<file path="config.mk">
export PLATFORM = ihp-sg13g2
export DESIGN_NAME = fwd_hazard_unit_flat
export DESIGN_NICKNAME = d
export VERILOG_FILES = /design/src/rtl/fwd_hazard_unit_if.sv /design/src/rtl/fwd_hazard_unit.sv /design/src/flat_wrapper.sv
export SDC_FILE = /design/constraint.sdc
export NUM_CORES = 1
export LEC_CHECK = 0
export ABC_AREA = 1
export BUFFER_PORTS_ARGS = -buffer_cell sg13g2_buf_2
export CAP_MARGIN = 20
export CELL_PAD_IN_SITES_DETAIL_PLACEMENT = 1
export CELL_PAD_IN_SITES_GLOBAL_PLACEMENT = 1
export CORE_MARGIN = 17
export CORE_UTILIZATION = 35
export CTS_BUF_LIST = sg13g2_buf_8
export DETAILED_ROUTE_END_ITERATION = 6
export PLACE_DENSITY = 0.69
export SLEW_MARGIN = 15
export SYNTH_ARGS = -nofsm -noshare
export SYNTH_HDL_FRONTEND = slang
export SYNTH_SLANG_ARGS = --single-unit
export TNS_END_PERCENT = 10
</file>
<file path="constraint.sdc">
create_clock -name clk -period 1.39 [get_ports clk]
set_input_delay 0.278 -clock clk [delete_from_list [all_inputs] [get_ports clk]]
set_output_delay 0.278 -clock clk [all_outputs]
set_load 0.05 [all_outputs]
</file>
<file path="src/rtl/fwd_hazard_unit_if.sv">
// Operand-forwarding / hazard control bundle between the ID/EX pipeline control and fwd_hazard_unit.
// master: pipeline side, driving ID-stage fields, hold and ex_flush, and receiving the selects.
// slave: fwd_hazard_unit side, receiving the ID-stage fields and driving fwd_a/fwd_b, stall, bubble and stall_cnt.
interface fwd_hazard_unit_if #(
  parameter int REG_W = 5,
  parameter int CNT_W = 16
);
  logic             hold;
  logic             id_valid;
  logic [REG_W-1:0] id_rs;
  logic [REG_W-1:0] id_rt;
  logic             id_use_rs;
  logic             id_use_rt;
  logic [REG_W-1:0] id_wreg;
  logic             id_regwrite;
  logic             id_memread;
  logic             ex_flush;
  logic [1:0]       fwd_a;
  logic [1:0]       fwd_b;
  logic             stall;
  logic             bubble;
  logic [CNT_W-1:0] stall_cnt;

  modport master (
    output hold, id_valid, id_rs, id_rt, id_use_rs, id_use_rt,
           id_wreg, id_regwrite, id_memread, ex_flush,
    input  fwd_a, fwd_b, stall, bubble, stall_cnt
  );

  modport slave (
    input  hold, id_valid, id_rs, id_rt, id_use_rs, id_use_rt,
           id_wreg, id_regwrite, id_memread, ex_flush,
    output fwd_a, fwd_b, stall, bubble, stall_cnt
  );
endinterface

</file>
<file path="src/rtl/fwd_hazard_unit.sv">
// Forwarding-select and load-use hazard control for the 5-stage pipeline, with a stall counter.
// Latency: fwd_a/fwd_b/stall/bubble are combinational from the shadow EX/MEM/WB state and the ID inputs.
// Backpressure: hold=1 freezes all state; stall requests a one-cycle PC/IF-ID freeze plus ID/EX bubble.
// Ports: clk, rst_n (async active-low); bus (slave) carries ID fields, hold, ex_flush in and
//        fwd_a/fwd_b (00 regfile, 01 MEM/WB, 10 EX/MEM), stall, bubble, stall_cnt out.
module fwd_hazard_unit #(
  parameter int REG_W = 5,
  parameter int CNT_W = 16
) (
  input  logic                clk,
  input  logic                rst_n,
  fwd_hazard_unit_if.slave    bus
);

  // Shadow of the destination/source info of the instructions in EX, MEM and WB.
  logic [REG_W-1:0] ex_rs, ex_rt, ex_wreg;
  logic             ex_regwrite, ex_memread;
  logic [REG_W-1:0] mem_wreg;
  logic             mem_regwrite;
  logic [REG_W-1:0] wb_wreg;
  logic             wb_regwrite;
  logic [CNT_W-1:0] stall_cnt_q;

  logic             mem_fwd_ok, wb_fwd_ok;
  logic             lu, stall_w, bubble_w;
  logic [1:0]       fwd_a_w, fwd_b_w;

  // A producer forwards only if it writes a real register; r0 is hardwired zero.
  assign mem_fwd_ok = mem_regwrite && (mem_wreg != '0);
  assign wb_fwd_ok  = wb_regwrite  && (wb_wreg  != '0);

  always_comb begin
    fwd_a_w = 2'b00;
    fwd_b_w = 2'b00;
    // EX/MEM is checked first so the youngest producer wins on a double match.
    if (mem_fwd_ok && (mem_wreg == ex_rs))      fwd_a_w = 2'b10;
    else if (wb_fwd_ok && (wb_wreg == ex_rs))   fwd_a_w = 2'b01;
    if (mem_fwd_ok && (mem_wreg == ex_rt))      fwd_b_w = 2'b10;
    else if (wb_fwd_ok && (wb_wreg == ex_rt))   fwd_b_w = 2'b01;
  end

  // Load in EX whose result the ID instruction needs: the value is not available until
  // the load reaches WB, so one bubble is enough to make it forwardable from MEM/WB.
  assign lu = bus.id_valid && ex_memread && ex_regwrite && (ex_wreg != '0) &&
              ((bus.id_use_rs && (bus.id_rs == ex_wreg)) ||
               (bus.id_use_rt && (bus.id_rt == ex_wreg)));

  // A taken branch squashes the dependent instruction, so no stall is needed then.
  assign stall_w  = lu && !bus.ex_flush;
  assign bubble_w = stall_w || bus.ex_flush;

  always_ff @(posedge clk or negedge rst_n) begin
    if (!rst_n) begin
      ex_rs        <= '0;
      ex_rt        <= '0;
      ex_wreg      <= '0;
      ex_regwrite  <= 1'b0;
      ex_memread   <= 1'b0;
      mem_wreg     <= '0;
      mem_regwrite <= 1'b0;
      wb_wreg      <= '0;
      wb_regwrite  <= 1'b0;
      stall_cnt_q  <= '0;
    end else if (!bus.hold) begin
      wb_wreg      <= mem_wreg;
      wb_regwrite  <= mem_regwrite;
      mem_wreg     <= ex_wreg;
      mem_regwrite <= ex_regwrite;
      if (bubble_w) begin
        ex_rs       <= '0;
        ex_rt       <= '0;
        ex_wreg     <= '0;
        ex_regwrite <= 1'b0;
        ex_memread  <= 1'b0;
      end else begin
        ex_rs       <= bus.id_rs;
        ex_rt       <= bus.id_rt;
        ex_wreg     <= bus.id_wreg;
        ex_regwrite <= bus.id_valid && bus.id_regwrite;
        ex_memread  <= bus.id_valid && bus.id_memread;
      end
      if (stall_w && (stall_cnt_q != {CNT_W{1'b1}})) begin
        stall_cnt_q <= stall_cnt_q + 1'b1;
      end
    end
  end

  assign bus.fwd_a     = fwd_a_w;
  assign bus.fwd_b     = fwd_b_w;
  assign bus.stall     = stall_w;
  assign bus.bubble    = bubble_w;
  assign bus.stall_cnt = stall_cnt_q;

endmodule

</file>
<file path="src/flat_wrapper.sv">
// flat-port wrapper written by rule: the top's interface ports become plain ports
module fwd_hazard_unit_flat 
#(
  parameter int REG_W = 5,
  parameter int CNT_W = 16
)
  (clk, rst_n, bus_hold, bus_id_valid, bus_id_rs, bus_id_rt, bus_id_use_rs, bus_id_use_rt, bus_id_wreg, bus_id_regwrite, bus_id_memread, bus_ex_flush, bus_fwd_a, bus_fwd_b, bus_stall, bus_bubble, bus_stall_cnt);
  fwd_hazard_unit_if #(.REG_W(REG_W), .CNT_W(CNT_W)) bus_i ();
  input  logic clk;
  input  logic rst_n;
  input wire logic [$bits(bus_i.hold)-1:0] bus_hold;
  input wire logic [$bits(bus_i.id_valid)-1:0] bus_id_valid;
  input wire logic [$bits(bus_i.id_rs)-1:0] bus_id_rs;
  input wire logic [$bits(bus_i.id_rt)-1:0] bus_id_rt;
  input wire logic [$bits(bus_i.id_use_rs)-1:0] bus_id_use_rs;
  input wire logic [$bits(bus_i.id_use_rt)-1:0] bus_id_use_rt;
  input wire logic [$bits(bus_i.id_wreg)-1:0] bus_id_wreg;
  input wire logic [$bits(bus_i.id_regwrite)-1:0] bus_id_regwrite;
  input wire logic [$bits(bus_i.id_memread)-1:0] bus_id_memread;
  input wire logic [$bits(bus_i.ex_flush)-1:0] bus_ex_flush;
  output wire logic [$bits(bus_i.fwd_a)-1:0] bus_fwd_a;
  output wire logic [$bits(bus_i.fwd_b)-1:0] bus_fwd_b;
  output wire logic [$bits(bus_i.stall)-1:0] bus_stall;
  output wire logic [$bits(bus_i.bubble)-1:0] bus_bubble;
  output wire logic [$bits(bus_i.stall_cnt)-1:0] bus_stall_cnt;
  assign bus_i.hold = bus_hold;
  assign bus_i.id_valid = bus_id_valid;
  assign bus_i.id_rs = bus_id_rs;
  assign bus_i.id_rt = bus_id_rt;
  assign bus_i.id_use_rs = bus_id_use_rs;
  assign bus_i.id_use_rt = bus_id_use_rt;
  assign bus_i.id_wreg = bus_id_wreg;
  assign bus_i.id_regwrite = bus_id_regwrite;
  assign bus_i.id_memread = bus_id_memread;
  assign bus_i.ex_flush = bus_ex_flush;
  assign bus_fwd_a = bus_i.fwd_a;
  assign bus_fwd_b = bus_i.fwd_b;
  assign bus_stall = bus_i.stall;
  assign bus_bubble = bus_i.bubble;
  assign bus_stall_cnt = bus_i.stall_cnt;
  fwd_hazard_unit #(.REG_W(REG_W), .CNT_W(CNT_W)) u_core (.clk(clk), .rst_n(rst_n), .bus(bus_i));
endmodule
</file>
After elaboration in Yosys (flattened, before gate mapping)
Cells that the tools add are included.
W data, S select, Z words.

cells by class
  muxes and demuxes = 9
  bitwise logic cells = 1
  $add $sub $neg = 1
  equality and inequality tests = 7
  reduce and logical (&&, ||, !) cells = 23

operators with widths
  operator                 count
  $eq A5 B5 Y1             6
  $add A16 B1 Y16 const B  1
  $logic_and A1 B1 Y1      16
  $ne A16 B16 Y1 const B   1
  $mux W5                  3
  $reduce_bool A5 Y1       3
  $mux W1                  4
  $mux W2                  2
  $logic_or A1 B1 Y1       2
  $reduce_and A2 Y1        1
  $logic_not A1 Y1         1
  $not A1 Y1               1

storage, ports and cells
  word-level logic and storage cells = 51
  input bits = 24
  flip-flop bits (word level) = 45
  output and inout port bits = 22

Longest topological paths before layout
  depth in word-level cells = 7
  gate-level depth with buffers = 13
  gate-level depth less buffers = 13

Least setup slack after synthesis
Ideal clock, no wire load.

  kind = reg2out
  start point = register u_core.mem_wreg[1]
  end point = output port bus_fwd_b[0]
  setup slack = -0.486 ns
  data required time = 1.112 ns
  stages on the path, launching flop included = 5
  path buffers = 0
  arrival = 1.598 ns
  cells stage by stage = dfrbpq_1 -> xnor2_1 -> nand3_1 -> nor4_1 -> nor2_1

between the ends
  cells in the longest elaborated chain, start to end = 4

ends and longest elaborated chain
  what                    line                   RTL
  start, declared         fwd_hazard_unit.sv:18  logic [REG_W-1:0] mem_wreg;
  start signal, assigned  fwd_hazard_unit.sv:67  mem_wreg <= ex_wreg;
  $reduce_bool A5 Y1      fwd_hazard_unit.sv:29  assign mem_fwd_ok = mem_regwrite && (mem_wreg != '0);
  $logic_and A1 B1 Y1     fwd_hazard_unit.sv:29
  $logic_and A1 B1 Y1 *   fwd_hazard_unit.sv:38  if (mem_fwd_ok && (mem_wreg == ex_rt)) fwd_b_w = 2'b10;
  $mux W2 *               fwd_hazard_unit.sv:38
  end, declared           flat_wrapper.sv:22     output wire logic [$bits(bus_i.fwd_b)-1:0] bus_fwd_b;

Mark *: on every way between the ends. The rest lies on a longest branch, timed or not.

Final worst setup path
  start point = register u_core.stall_cnt_q[0] (netlist: u_core.bus.stall_cnt[0])
  end point = register u_core.stall_cnt_q[1] (netlist: u_core.bus.stall_cnt[1])

between the ends
  cells in the longest elaborated chain, start to end = 3

ends and longest elaborated chain
  what                                                     line                   RTL
  start, declared                                          fwd_hazard_unit.sv:22  logic [CNT_W-1:0] stall_cnt_q;
  start signal, assigned                                   fwd_hazard_unit.sv:83  stall_cnt_q <= stall_cnt_q + 1'b1;
  branches (longest 3 deep; another with $add A16 B1 Y16)  n/a

Parallel ways; which one is timed is not known.
A chain may end at the register's enable or synchronous reset.

==> impl_results.md <==
* Initial DRC count at 102
* Die Area at 21600 sq um
* Ys Warns at 1
* CTS max path bufs at 2
* Critical path arrival at 1.48 ns
* Share of the synthesized area in the top cell type at 49.5%
* Final Hold Violating Endpoints at 0
* Cell Area, Synth at 4460 sq um
* Synthesized flop and latch total at 45
* P&R area growth vs syn at 26.7%
* Layout Skew at 0.00240 ns
* Class of the worst hold path: in -> reg
* Finished Cell Area at 5650 sq um
* Average cell area after synthesis at 15.2 sq um
* Yosys cell types at 25
* DRC errors left at 0
* Initial Util at 36.2%
* CP most frequent cell: nand3_1
* Share of layout cells above drive strength 1 at 22.4%
* Tot Pwr at 3.00 mW
* Peak fanout along the critical path at 7
* Hold WS at 0.274 ns
* Post-layout utilization of the core at 45.9%
* Non-filler cells in the finished layout at 406
* Global-route wire length before repair at 15800 um
* Nets at 425
* P per Cell Area at 532 nW/um^2
* Total Wirelength at 9520 um
* Sequential-to-total area share from yosys stat at 49.5%
* Outcome: finished with violations
* Final Max Tran Viols at 0
* Overflow after GRT at 0
* TritonCTS buffer count at 9
* N_taps at 0
* Max frequency at 704 MHz
* I/O pins at 46
* Die X at 147 um
* Final WS setup at -0.0309 ns
* Placement Setup Slack at -0.113 ns
* Hold_buf cts at 0
* Gr usage total at 6.37%
* Fillers at 886
* Worst skew pair latency at 0.17 ns
* Vias in the first global route at 2529
* Final HPWL DP at 7660 um
* DRT Pass-1 Iters at 4
* Placer Congestion at 0.474
* CP max stage cell: dfrbpq_2
* Via Count at 2242
* CTS root buf: buf_8
* WL per Instance at 23.5 um
* Die Ht at 147 um
* Worst VDD drop at 0.00590 V
* CP Class: reg -> reg
* Post-DRT Antenna Nets at 0
* Placed insts at 389
* Synth area leaders: dfrbpq_1, nand2_1, nand3_1, o21ai_1, xnor2_1
* Top_reg_cell synth: dfrbpq_1
* Final setup vio count at 10
* Max-fanout violation count at 0
* RSZ-0062 raised after global routing: yes
* Data required time of the worst path at 1.44 ns
* Most common cell in the synthesized netlist: dfrbpq_1
* Synth area leader: dfrbpq_1
* Slowest stage delay, CP at 0.18 ns
* Failing checks: negative setup slack
* # diodes at 0
* Actual slew at the worst max-slew pin at 0.270 ns
* Period minus WS final at 1.42 ns
* Post-Synthesis Cells at 293
* Vias/cell at 5.52
* Leak at 403 nW
* Antenna violations before repair at 0
* Clock transition at path regs at 0.03 ns
* Critical Path Sink Type: flip-flop
* Crit start category: flip-flop
* Pin count of the biggest net entering global routing at 9
* CTS tree: built
* Syn nets at 317
* Cells along the critical path: nand3_1, nor3_2, nand3_1, nor3_2, nand3_1, nor3_2, nand3_1, buf_4, buf_4, nand2_1, nand2_1, nand2_1
* Dpl cell area at 5300 sq um
* H-tree depth at 3
* Setup TNS at -0.130 ns
* CORE AREA at 12300 sq um
* Max cap viols at 0
* TritonCTS Sinks at 45
* Post-synth top cells: dfrbpq_1, nand2_1, inv_1
* Row count at 29
* Final worst-path cycle share at 102%
* Slew Limit Headroom at 89.2%
* PortBufs at 45
path summary, 6_finish.rpt:
kind	start	end	slack [ns]	depth (start not counted)
min in group asynchronous	rst_n	u_core.bus.stall_cnt[8]	0.33	1
max	u_core.bus.stall_cnt[0]	u_core.bus.stall_cnt[1]	-0.03	12
min	bus_id_wreg[2]	u_core.ex_wreg[2]	0.27	3
max in group asynchronous	rst_n	u_core.mem_wreg[0]	0.65	3
max reg2reg	u_core.bus.stall_cnt[0]	u_core.bus.stall_cnt[1]	-0.03	12
min reg2reg	u_core.bus.stall_cnt[8]	u_core.bus.stall_cnt[8]	0.30	2
placed cells by master (no fill, tap or decap), drive strengths merged:
| cell | instances |
|---|---|
| xnor2 | 16 |
| nand3 | 32 |
| buf | 115 |
| o21ai | 29 |
| nand2b | 1 |
| mux2 | 2 |
| nor2 | 22 |
| nor2b | 3 |
| a21oi | 6 |
| nand2 | 43 |
| nor4 | 6 |
| a221oi | 4 |
| dfrbpq | 45 |
| inv | 46 |
| nand3b | 2 |
| a22oi | 1 |
| nand4 | 6 |
| and2 | 1 |
| nor3 | 13 |
| a21o | 3 |
| xor2 | 10 |
cells by family (layout without fill, tap and decap cells):
logic type             Yosys count  in the layout  synth area share (%)
AO/OA/AOI/OAI                   43             43                  9.52
flip-flops                      45             45                  49.5
AND/OR/NAND/NOR                129            129                  25.2
buffers and inverters           48            161                  6.59
multiplexers                     2              2                 0.814
XOR/XNOR                        26             26                  8.47
where the power goes:
group / total (mW) / internal, mW / switching [mW]
Sequential: 1.91 / 1.85 / 0.0589
Clock: 0.836 / 0.491 / 0.345
Combinational: 0.262 / 0.122 / 0.140
flip-flops by register name, summed over array words and instances, names as in the netlist:
name,cells
u_core.wb_wreg,5
u_core.ex_wreg,5
u_core.bus.stall_cnt,16
u_core.ex_rs,5
u_core.ex_regwrite,1
u_core.mem_wreg,5
u_core.ex_memread,1
u_core.wb_regwrite,1
u_core.mem_regwrite,1
u_core.ex_rt,5
final cells by class:
class / count / area (sq um) / area share [%]
sequential: 45 / 2220 / 39.2
multi-input combinational: 200 / 2020 / 35.8
timing repair buffer: 106 / 936 / 16.6
inverter: 39 / 223 / 3.95
clock buffer: 9 / 212 / 3.76
clock inverter: 7 / 38.1 / 0.674
repair_timing:
item                                    CTS  global route
endpoints found under the setup margin   17            22
gates resized for setup                  11            11
pin swaps                                 1             1
setup buffers                             1             0
critical path, delay by kind of cell, from the launching register on:
kind	cells	cell delay [ns]
simple gates	10	0.93
flops	1	0.18
buf+inv	2	0.20
per-layer routing:
layer	wire length [um]	track usage (%)	up-vias
Metal2	5400	16.3	999
Metal1	-	-	1235
Metal4	33	0	0
Metal5	0	0	-
Metal3	4100	9.95	8
(Power assumes the default switching activity.)
